### src/rtl/twos_complement_accumulator.sv
// Sums fixed-length blocks of signed samples into a saturating wider accumulator
// and presents each block result on a valid/ready handshake.
module twos_complement_accumulator #(
  parameter int DATA_WIDTH = 4,
  parameter int ACC_WIDTH  = 8,
  parameter int BLOCK_LEN  = 4
) (
  input  logic                  clock,
  input  logic                  reset,
  input  logic                  in_valid,
  output logic                  in_ready,
  input  logic [DATA_WIDTH-1:0] in_data,
  output logic                  out_valid,
  input  logic                  out_ready,
  output logic [ACC_WIDTH-1:0]  out_sum,
  output logic                  out_overflow
);

  localparam int CW = $clog2(BLOCK_LEN + 1);

  typedef enum logic {S_ACCUM, S_DONE} state_t;

  state_t               r_state;
  state_t               w_state_next;
  logic [ACC_WIDTH-1:0] r_acc;
  logic [CW-1:0]        r_cnt;
  logic                 r_ovf;
  logic [ACC_WIDTH-1:0] r_out_sum;
  logic                 r_out_ovf;

  logic                 w_accept;
  logic                 w_last;
  logic                 w_release;
  logic [ACC_WIDTH:0]   w_sum;
  logic [ACC_WIDTH-1:0] w_acc_next;
  logic                 w_ovf_next;

  assign w_accept  = in_valid & (r_state == S_ACCUM);
  assign w_last    = (r_cnt == CW'(BLOCK_LEN - 1));
  assign w_release = out_ready & (r_state == S_DONE);

  // One guard bit: the sum overflowed iff the two top bits disagree.
  assign w_sum = {r_acc[ACC_WIDTH-1], r_acc}
               + {{(ACC_WIDTH + 1 - DATA_WIDTH){in_data[DATA_WIDTH-1]}}, in_data};

  always_comb begin
    w_acc_next = w_sum[ACC_WIDTH-1:0];
    w_ovf_next = r_ovf;
    if (w_sum[ACC_WIDTH] != w_sum[ACC_WIDTH-1]) begin
      w_ovf_next = 1'b1;
      if (w_sum[ACC_WIDTH]) w_acc_next = {1'b1, {(ACC_WIDTH-1){1'b0}}};
      else                  w_acc_next = {1'b0, {(ACC_WIDTH-1){1'b1}}};
    end
  end

  always_ff @(posedge clock) begin
    if (reset) r_state <= S_ACCUM;
    else       r_state <= w_state_next;
  end

  always_comb begin
    w_state_next = r_state;
    in_ready     = 1'b0;
    out_valid    = 1'b0;
    case (r_state)
      S_ACCUM: begin
        in_ready = 1'b1;
        if (w_accept && w_last) w_state_next = S_DONE;
      end
      S_DONE: begin
        out_valid = 1'b1;
        if (out_ready) w_state_next = S_ACCUM;
      end
      default: w_state_next = S_ACCUM;
    endcase
  end

  always_ff @(posedge clock) begin
    if (reset) begin
      r_acc     <= '0;
      r_cnt     <= '0;
      r_ovf     <= 1'b0;
      r_out_sum <= '0;
      r_out_ovf <= 1'b0;
    end else if (w_release) begin
      r_acc <= '0;
      r_cnt <= '0;
      r_ovf <= 1'b0;
    end else if (w_accept) begin
      r_acc <= w_acc_next;
      r_cnt <= r_cnt + CW'(1);
      r_ovf <= w_ovf_next;
      if (w_last) begin
        r_out_sum <= w_acc_next;
        r_out_ovf <= w_ovf_next;
      end
    end
  end

  assign out_sum      = r_out_sum;
  assign out_overflow = r_out_ovf;

endmodule

### config.mk
export PLATFORM = asap7
export DESIGN_NAME = twos_complement_accumulator
export DESIGN_NICKNAME = d
export VERILOG_FILES = /design/src/rtl/twos_complement_accumulator.sv
export SDC_FILE = /design/constraint.sdc
export NUM_CORES = 1
export LEC_CHECK = 0
export BUFFER_PORTS_ARGS = -buffer_cell BUFx2_ASAP7_75t_R
export CAP_MARGIN = 0
export CORE_MARGIN = 3
export CORE_UTILIZATION = 57
export CORNER = BC
export DETAILED_ROUTE_END_ITERATION = 7
export MAX_ROUTING_LAYER = M5
export PLACE_DENSITY = 0.8
export SLEW_MARGIN = 20
export SYNTH_ARGS = -nofsm -noshare
export SYNTH_HDL_FRONTEND = slang
export SYNTH_SLANG_ARGS = --single-unit
export TNS_END_PERCENT = 20
### constraint.sdc
# times in ps, capacitances in fF
create_clock -name clock -period 401 [get_ports clock]
set_clock_uncertainty 20 [all_clocks]
set_input_delay 60.15 -clock clock [delete_from_list [all_inputs] [get_ports clock]]
set_output_delay 60.15 -clock clock [all_outputs]
set_load 5 [all_outputs]
# [Word level (Yosys, flattened, before mapping)]
# Index checks and enable logic that the tools add are counted.
[totals] register_bits=22 input_bits=8 out_inout_bits=11 elab_cells=25
[op_classes] n_addsub=2 eq_ne=2 mux=8 bitwise_logic=4 n_reduce_logical=3
[op_table] cell="8-bit 2-to-1 mux" n=2
[op_table] cell="8-bit by 4-bit adder with 9-bit output" n=1
[op_table] cell="1-bit 2-to-1 mux" n=5
[op_table] cell="3-bit by 1-bit adder with 3-bit output (second input constant)" n=1
[op_table] cell="3-bit by 2-bit == test with 1-bit output (second input constant)" n=1
[op_table] cell="3-bit AND reduction" n=1
[op_table] cell="1-bit bitwise AND" n=2
[op_table] cell="1-bit inverter" n=2
[op_table] cell="1-bit one-hot mux with 2 select lines" n=1
[op_table] cell="2-bit OR reduction" n=1
[op_table] cell="1-bit logical AND" n=1
[op_table] cell="1-bit inequality test" n=1

# [Longest topological paths before layout]
# Gate-level depths: netlist of the first run.
[depth] depth_word=5 ltp_mapped=12 mapped_depth_nobuf=12

# [Worst setup path before layout of the first run]
# Ideal clock, no wire load.
[synth_path] path_type="register to register" startpoint="register r_acc[2]" endpoint="register r_out_sum[2] (netlist: out_sum[2])" setup_ps=10.1 t_arrival_ps=320.0 t_required_ps=370.9 slack_ps=50.9 path_stages_with_launch=12 path_buffers=0 cell_sequence="DFFHQNx1 -> INVx4 -> OA22x2 -> AOI22x1 -> OR4x1 -> AO21x1 -> OAI21x1 -> FAx1 -> NOR2x1 -> OA21x2 -> OR2x2 -> OA211x2"
[synth_via] elab_chain_cells=3 elab_cells_between_ends=4 cone_classes="1 x add/sub; 1 x eq/ne; 2 x mux"
[synth_rtl] item="start: declaration" line="25" text="logic [ACC_WIDTH-1:0] r_acc;"
[synth_rtl] item="start signal: assignment" line="90" text="r_acc <= w_acc_next;"
[synth_rtl] item="8-bit by 4-bit adder with 9-bit output (*)" line="44" text="+ {{(ACC_WIDTH + 1 - DATA_WIDTH){in_data[DATA_WIDTH-1]}}, in_data};"
[synth_rtl] item="8-bit 2-to-1 mux / 1-bit inequality test (equally long branches)" line="51, 49"
[synth_rtl] item="8-bit 2-to-1 mux (*)" line="49" text="if (w_sum[ACC_WIDTH] != w_sum[ACC_WIDTH-1]) begin"
[synth_rtl] item="end signal: assignment" line="94" text="r_out_sum <= w_acc_next;"
[synth_rtl] item="end: declaration" line="28" text="logic [ACC_WIDTH-1:0] r_out_sum;"
# Mark *: on every way between the ends. The rest lies on a longest branch, timed or not.
# A chain may end at the register's enable or synchronous reset.

# [Worst setup path in the final report of the first run]
[layout_path] startpoint="register r_acc[2]" endpoint="register r_out_sum[5] (netlist: out_sum[5])"
# Same word-level chain as after synthesis.

==> out/metrics.yaml, run 1 <==
hold_path:
  min_from: "reset"
  hp-class: "in2reg"
  holdPathStages: 2
  whs_endpoint: "out_sum[5]$_SDFFE_PP0P_"
sta:
  setup_viol: 0
  fmax_mhz: 2680
  slew_headroom_pct: 69.1
  tightest_slew_ps: 99.0
  period_needed_ps: 373
  hold_violations: 0
  tns_ps: 0
  finalHoldWorstSlack_ps: 15.5
  rsz0062_at_grt: "no"
  drv_slew: 0
  finalCritPeriodShare_pct: 93.1
clock_tree:
  postCtsSetupRepairBufs: 0
  cts-root-buf: "BUFx2"
  cts_tree: "done"
  hold_buffers: 0
  cts.path.max_buffers: 2
  cts_sinks: 22
  cts_buffers: 3
  htree_levels: 1
  ctsResizeCount: 0
  clock_latency_ps: 35
  clk_pin_slew_ps: 27
yosys:
  synth_flop_cell: "DFFHQNx1"
  yosys.area.top_type: "DFFHQNx1"
  ys_ff_latch: 22
  synth_nets: 155
  synth_warnings: 1
  postSynthCellCount: 145
  netlist_area_um2: 19.0
  ys_top_cells_by_count: "22 x DFFHQNx1, 21 x INVx1, 15 x OA21x2"
  yosys-top-cells-area: "DFFHQNx1 34%, OA21x2 8.0%, OA211x2 6.1%, INVx1 4.8%, XNOR2x2 4.2%"
  synthDistinctLibCells: 35
  yosysMostFrequentCell: "DFFHQNx1"
  syn_area_per_cell_um2: 0.131
  yosysSeqAreaShare_pct: 33.7
  synth-async-reset-ratio_pct: 0
  synthDominantCellAreaShare_pct: 33.7
placed_design:
  gp_congestion: 0.530
  dp_hpwl_um: 298
  port_buffers: 18
setup_path:
  cp.arrival_ps: 378
  worstPathRequired_ps: 406
  r2r_start: "r_acc[2]$_SDFFE_PP0P_"
  startpoint_type: "flip-flop"
  startpoint: "r_acc[2]$_SDFFE_PP0P_"
  critPathKind: "reg2reg"
  cp_max_fo: 8
  r2r_slack_ps: 28
  critPathCaptureType: "flip-flop"
  r2r_cells: 12
  reg2reg_to: "out_sum[5]$_SDFFE_PP0P_"
route:
  finalWirelength_um: 364
  drt_pass1_iterations: 2
  post_drt_wl_per_cell_um: 1.79
  wl_m2_um: 154
  first_iter_violations: 39
  wl_m4_um: 24
  avgViaCountPerCell: 6.48
  drc: 0
  dr_wl_m3_um: 175
  vias: 1315
  drtAntennaViolNets: 0
layout:
  area_growth_pct: 12.3
  nNetsFinal: 175
  drive_gt1_share_pct: 44.2
  fin_util_pct: 69.2
  num_antenna_cells: 0
  fill_cells: 182
global_route:
  grt-ovfl-total: 0
  grt_pass1_wl_um: 585
  grt_pass1_vias: 1245
  grt_use_total_pct: 4.17
  grt_max_degree: 15
pwr:
  power-per-cell-area_nw_per_um2: 11300
  p_total_mw: 0.242
  power_leakage_nw: 13.6
  vdd_ir_drop_max_mv: 5.58
die:
  initial_core_util_pct: 61.6
  io_pins: 19
  dieWidth_um: 11.8
  die_h_um: 11.8
  dieArea_um2: 139
  core_region_area_um2: 30.9
  rows: 20
flow_run:
  drv_cap: 0
status:
  outcome: "finished, final reports clean"
## cells in the final DEF (no fill, tap or decap), drive strengths merged
cell	netlist	routed
BUF	3	21
AND2	6	6
AO21	8	8
NOR3	1	1
XNOR2	7	7
OA31	1	1
AOI221	2	2
AOI22	1	1
OA22	1	1
OR4	1	1
MAJ	4	4
NOR2	7	7
INV	25	25
OR3	2	2
AND4	1	1
AND3	6	6
AND5	2	2
AOI211	2	2
NAND2	8	8
AOI21	1	1
FA	2	2
OA211	10	10
OR2	1	1
AO22	1	1
DFFHQN	22	22
XOR2	2	2
OA21	15	15
OAI21	3	3
## registers in the layout, indices dropped and copies added, names as in the netlist
signal,flops
r_acc,8
out_sum,8
r_ovf,1
r_state,1
out_overflow,1
r_cnt,3
## per-layer routing
layer | vias up | global-route usage (%) | part of all wire (%)
M5 | 0 | 0.884 | 2.5
M4 | 12 | 1.42 | 6.6
M3 | 39 | 6.27 | 48
M2 | 740 | 6.95 | 42
M6 | 0 | - | 0
M1 | 524 | - | -
M7 | - | - | 0
## power breakdown
group,internal [mW],switching (mW)
Clock,0.0103,0.0243
Sequential,0.0942,0.0105
Combinational,0.0522,0.0501
## worst max path at each step
stage	endpoint	slack, ps	depth (start not counted)
2_1_floorplan	out_sum[2]$_SDFFE_PP0P_	51	11
3_3_place_gp	out_sum[2]$_SDFFE_PP0P_	20	11
3_5_place_dp	out_sum[2]$_SDFFE_PP0P_	13	11
4_1_cts	out_sum[5]$_SDFFE_PP0P_	28	12
5_1_grt	out_sum[5]$_SDFFE_PP0P_	15	12
6_report	out_sum[5]$_SDFFE_PP0P_	28	12
## kinds of logic (layout without fill, tap and decap cells)
logic type,count (synthesis),after routing,synth area share (%)
simple gates,35,35,17.8
compound gates,45,45,27.7
fa+ha+maj,6,6,4.90
flops,22,22,33.7
buf+inv,28,46,8.12
xor+xnor,9,9,7.73
## cell type report
cell class                 instances  area [um2]  share of cell area (%)
inverter                          25        1.18                    5.53
clock buffer                       3       0.219                    1.02
tap                               40        1.17                    5.46
sequential                        22        6.42                    30.0
multi-input combinational         95        11.1                    51.8
timing repair buffer              18        1.31                    6.14
## worst max-delay path, stage by stage, from the launching register on
cell and delay (ps):
DFFHQNx1 59, INVx4 12, OA22x2 19, AOI22x1 14, OR4x1 29, AO21x1 17
OAI21x1 8, FAx1 79, NAND2x1 45, INVx1 15, AND3x1 16, AO21x1 17
AOI211x1 10
## through the flow
stage / instances / cell area (um2) / setup WS, ps
4_1_cts: 203 / 21.4 / 28.0
6_report: 203 / 21.4 / 27.8
3_5_place_dp: 200 / 21.2 / 12.7
3_3_place_gp: 200 / 21.2 / 20.1
5_1_grt: 203 / 21.4 / 14.7
2_1_floorplan: 145 / 19.0 / 50.9
Note: power is estimated with default switching activity, not from simulation.
==> inputs of run 2 (changes only) <==
==> constraint.sdc (replaced) <==
# times in ps, capacitances in fF
create_clock -name clock -period 401 [get_ports clock]
set_clock_uncertainty 20 [all_clocks]
set_input_delay 40.1 -clock clock [delete_from_list [all_inputs] [get_ports clock]]
set_output_delay 40.1 -clock clock [all_outputs]
set_load 5 [all_outputs]
==> out/metrics.yaml, run 2 (same netlist as run 1, synthesis figures left out) <==
clock_tree:
  cts.path.max_buffers: 2  # unchanged
  ctsResizeCount: 0  # unchanged
  cts_sinks: 22  # unchanged
  clock_latency_ps: 34  # was 35 ps
  cts_tree: "done"  # unchanged
  clk_pin_slew_ps: 26  # was 27 ps
  cts-root-buf: "BUFx2"  # unchanged
  htree_levels: 1  # unchanged
  postCtsSetupRepairBufs: 0  # unchanged
  cts_buffers: 3  # unchanged
layout:
  regArea_um2: 6.42  # unchanged
  num_antenna_cells: 0  # unchanged
  area_growth_pct: 12.6  # was 12.3%
  nNetsFinal: 176  # was 175
  drive_gt1_share_pct: 44.5  # was 44.2%
  fill_cells: 181  # was 182
  multi_input_area_um2: 11.1  # unchanged
  final_cell_mix: "22 x BUFx2, 22 x DFFHQNx1, 21 x INVx1"  # was 22 x DFFHQNx1, 21 x INVx1, 21 x BUFx2
die:
  die_h_um: 11.8  # unchanged
  rows: 20  # unchanged
  dieWidth_um: 11.8  # unchanged
  io_pins: 19  # unchanged
  initial_core_util_pct: 61.6  # unchanged
  core_region_area_um2: 30.9  # unchanged
  dieArea_um2: 139  # unchanged
route:
  drtAntennaViolNets: 0  # unchanged
  drc: 0  # unchanged
  first_iter_violations: 27  # was 39
  avgViaCountPerCell: 6.25  # was 6.48
  finalWirelength_um: 364  # unchanged
  wl_m4_um: 36  # was 24 um
  vias: 1275  # was 1315
  post_drt_wl_per_cell_um: 1.78  # was 1.79 um
  dr_wl_m3_um: 170  # was 175 um
  drt_pass1_iterations: 4  # was 2
  wl_m2_um: 148  # was 154 um
pwr:
  vdd_ir_drop_max_mv: 5.97  # was 5.58 mV
  p_total_mw: 0.242  # about the same
  power-per-cell-area_nw_per_um2: 11300  # about the same
  power_leakage_nw: 13.6  # about the same
global_route:
  grt_pass1_wl_um: 600  # was 585 um
  grt_max_degree: 15  # unchanged
  grt_use_total_pct: 4.28  # was 4.17%
  grt-ovfl-total: 0  # unchanged
  grt_pass1_vias: 1263  # was 1245
placed_design:
  gp_congestion: 0.526  # was 0.530
  dp_hpwl_um: 297  # was 298 um
  port_buffers: 18  # unchanged
  pre_cts_ws_ps: 31.2  # was 12.7 ps
sta:
  finalCritPeriodShare_pct: 92.1  # was 93.1%
  hold_violations: 0  # unchanged
  drv_slew: 0  # unchanged
  setup_viol: 0  # unchanged
  rsz0062_at_grt: "no"  # unchanged
  slew_headroom_pct: 68.9  # was 69.1%
  period_needed_ps: 369  # was 373 ps
  tightest_slew_ps: 99.5  # was 99.0 ps
  fmax_mhz: 2710  # was 2680 MHz
  tns_ps: 0  # unchanged
  finalWorstSetupSlack_ps: 31.5  # was 27.8 ps
setup_path:
  cp.arrival_ps: 375  # was 378 ps
  critPathKind: "reg2reg"  # unchanged
  cp_max_fo: 8  # unchanged
  startpoint_type: "flip-flop"  # unchanged
  critPathCaptureType: "flip-flop"  # unchanged
  worstPathRequired_ps: 407  # was 406 ps
hold_path:
  hp-class: "in2reg"  # unchanged
flow_run:
  drv_cap: 0  # unchanged
status:
  outcome: "finished, final reports clean"  # unchanged
[run 2: per-stage QoR]
step           cell area [um2]  utilization (%)  instances  hold slack, ps
2_1_floorplan             19.0                -        145            15.4
3_3_place_gp              21.2             68.4        200            20.3
3_5_place_dp              21.2             68.4        200            20.4
4_1_cts                   21.4             69.4        204            5.83
5_1_grt                   21.4             69.4        204            4.94
6_report                  21.4             69.4        204            6.49
[run 2: what timing repair did]
item,in CTS,in global routing
hold buffers,1,0
hold endpoints to repair,3,0
setup endpoints to repair,0,0
[run 2: where the power goes]
part | switching [mW] | leakage, nW | internal [mW]
Combinational | 0.0507 | 9.90 | 0.0524
Sequential | 0.0103 | 3.58 | 0.0942
Clock | 0.0238 | 0.130 | 0.0103
[run 2: cell type report]
type                       instances  area share, %
multi-input combinational         95           51.7
sequential                        22           29.9
timing repair buffer              19           6.46
inverter                          25           5.51
tap                               40           5.44
clock buffer                       3           1.02
[run 2: routing by layer]
metal | GRT usage (%) | part of all wire (%)
M4 | 1.63 | 9.9
M7 | - | 0
M5 | 0.736 | 2.2
M6 | - | 0
M3 | 6.43 | 47
M2 | 7.13 | 41
[run 2: path summary, 6_finish.rpt]
check | start | to | slack (ps) | depth (start not counted)
hold reg to reg | out_overflow$_SDFFE_PP0P_ | out_overflow$_SDFFE_PP0P_ | 21 | 1
setup reg to reg | r_acc[2]$_SDFFE_PP0P_ | out_sum[5]$_SDFFE_PP0P_ | 32 | 12
hold / removal | out_ready | r_state$_SDFF_PP0_ | 6 | 3
setup / recovery | r_acc[2]$_SDFFE_PP0P_ | out_sum[5]$_SDFFE_PP0P_ | 32 | 12
[run 2: worst max-delay path, cell delays in order (launching register included)]
cell and delay (ps):
DFFHQNx1 59, INVx4 11, OA22x2 19, AOI22x1 14, OR4x1 28, AO21x1 17
OAI21x1 8, FAx1 79, NAND2x1 44, INVx1 16, AND3x1 17, AO21x1 17
AOI211x1 10
==> inputs of run 3 (changes only) <==
- CORE_UTILIZATION: 57 -> 45
- PLACE_DENSITY: 0.8 -> 0.66
==> out/metrics.yaml, run 3 (same netlist as run 1, synthesis figures left out) <==
clock_tree:
  cts_buffers: 3  # unchanged
  cts-root-buf: "BUFx2"  # unchanged
  cts_sinks: 22  # unchanged
  clock_latency_ps: 37  # was 34 ps
  htree_levels: 1  # unchanged
  cts_tree: "done"  # unchanged
  clk_pin_slew_ps: 31  # was 26 ps
  cts.path.max_buffers: 2  # unchanged
placed_design:
  gp_congestion: 0.525  # was 0.526
  dpl-instance-area_um2: 21.3  # was 21.2 um2
  dp_hpwl_um: 301  # was 297 um
  port_buffers: 18  # unchanged
setup_path:
  worst_path_most_repeated_cell: "AO21x1"  # unchanged
  critPathKind: "reg2reg"  # unchanged
  slowest_stage: "FAx1"  # unchanged
  critPathTopFamily: "simple AND/OR/NAND/NOR gates"  # unchanged
  max_stage_delay_ps: 79  # about the same
  crit_chain: "INVx4 > OA22x2 > AOI22x1 > OR4x1 > AO21x1 > OAI21x1 > FAx1 > NAND2x1 > INVx1 > AND3x1 > AO21x1 > AOI211x1"  # unchanged
  cp.arrival_ps: 379  # was 375 ps
  startpoint: "r_acc[2]$_SDFFE_PP0P_"  # unchanged
  cp_max_fo: 8  # unchanged
  critPathCaptureType: "flip-flop"  # unchanged
  startpoint_type: "flip-flop"  # unchanged
  worstPathRequired_ps: 410  # was 407 ps
  r2r_start: "r_acc[2]$_SDFFE_PP0P_"  # unchanged
  path_buf_inv: 2  # unchanged
global_route:
  grt_pass1_vias: 1221  # was 1263
  grt-ovfl-total: 0  # unchanged
  grt_pass1_wl_um: 608  # was 600 um
  grt_use_total_pct: 3.86  # was 4.28%
  grt_max_degree: 15  # unchanged
hold_path:
  hp-class: "in2reg"  # unchanged
  min_from: "out_ready"  # unchanged
route:
  post_drt_wl_per_cell_um: 1.73  # was 1.78 um
  dr_wl_m3_um: 171  # was 170 um
  avgViaCountPerCell: 6.12  # was 6.25
  wl_m2_um: 149  # was 148 um
  finalWirelength_um: 364  # unchanged
  first_iter_violations: 20  # was 27
  drtAntennaViolNets: 0  # unchanged
  wl_m4_um: 33  # was 36 um
  vias: 1291  # was 1275
  drc: 0  # unchanged
  drt_pass1_iterations: 3  # was 4
die:
  rows: 23  # was 20
  die_h_um: 12.5  # was 11.8 um
  dieWidth_um: 12.5  # was 11.8 um
  io_pins: 19  # unchanged
  dieArea_um2: 156  # was 139 um2
  initial_core_util_pct: 47.3  # was 61.6%
  core_region_area_um2: 40.2  # was 30.9 um2
pwr:
  clkPwrFrac_pct: 16.0  # was 14.1%
  p_sw_share_pct: 35.9  # was 35.1%
  internal-power_mw: 0.158  # was 0.157 mW
  switching_power_mw: 0.0887  # was 0.0848 mW
  seqPwrFrac_pct: 42.3  # was 43.2%
  p_comb_share_pct: 41.7  # was 42.7%
  vdd_ir_drop_max_mv: 2.90  # was 5.97 mV
  power_leakage_nw: 13.7  # was 13.6 nW
  power-per-cell-area_nw_per_um2: 11400  # was 11300 nW/um2
sta:
  hold_violations: 0  # unchanged
  fmax_mhz: 2700  # was 2710 MHz
  tightest_slew_ps: 98.0  # was 99.5 ps
  rsz0062_at_grt: "no"  # unchanged
  drv_slew: 0  # unchanged
  slew_headroom_pct: 69.4  # was 68.9%
  setup_viol: 0  # unchanged
  tns_ps: 0  # unchanged
  finalCritPeriodShare_pct: 92.3  # was 92.1%
  period_needed_ps: 370  # was 369 ps
layout:
  final_cell_mix: "22 x BUFx2, 22 x DFFHQNx1, 21 x INVx1"  # unchanged
  design_area_um2: 21.7  # was 21.4 um2
  num_antenna_cells: 0  # unchanged
  area_growth_pct: 13.9  # was 12.6%
  fin_util_pct: 53.9  # was 69.4%
  drive_gt1_share_pct: 44.8  # was 44.5%
  nNetsFinal: 176  # unchanged
flow_run:
  drv_cap: 0  # unchanged
status:
  outcome: "finished, final reports clean"  # unchanged
run 3: stage by stage:
step,power [mW],setup WS [ps],hold WS (ps),std cells
after CTS,0.248,31.3,3.56,211
final,0.247,30.9,3.99,211
after floorplan,0.198,50.9,15.4,145
after global routing,0.256,15.9,2.59,211
after global placement,0.209,36.5,20.2,206
after detailed placement,0.210,30.9,21.5,206
run 3: worst min-delay path, stage by stage:
cell and delay (ps):
BUFx2 12, NOR2x1 6, OA21x2 16
run 3: worst paths after layout:
| path | endpoint | slack (ps) | cells after the start |
|---|---|---|---|
| worst min-delay path | r_state$_SDFF_PP0_ | 4 | 3 |
| worst max register to register | out_sum[5]$_SDFFE_PP0P_ | 31 | 12 |
| worst min register to register | out_overflow$_SDFFE_PP0P_ | 23 | 1 |
| worst max-delay path | out_sum[5]$_SDFFE_PP0P_ | 31 | 12 |
run 3: area by class of cell:
class                      count  area, um2
fill                         223       18.5
multi-input combinational     95       11.1
sequential                    22       6.42
timing repair buffer          19       1.39
tap                           46       1.34
inverter                      25       1.18
clock buffer                   3      0.219
clock inverter                 1     0.0729
run 3: repair_timing:
action,in CTS,in global routing
setup buffers,0,0
gates resized for setup,0,0
hold buffers,1,0
endpoints found under the hold margin,3,0
run 3: routing by layer:
layer / global-route usage, % / vias up / share of wire [%]
M1: - / 528 / -
M2: 6.31 / 710 / 41
M3: 5.86 / 43 / 47
M4: 1.22 / 10 / 9.1
M5: 1.00 / 0 / 2.7
M6: - / 0 / 0
M7: - / - / 0
run 3: power groups by stage:
stage                     logic, mW  clock network, mW  registers [mW]
final                         0.103             0.0396           0.104
after global routing          0.108             0.0426           0.105
after CTS                     0.103             0.0401           0.104
after detailed placement      0.103                  0           0.108
after global placement        0.102                  0           0.108
after floorplan              0.0916                  0           0.107
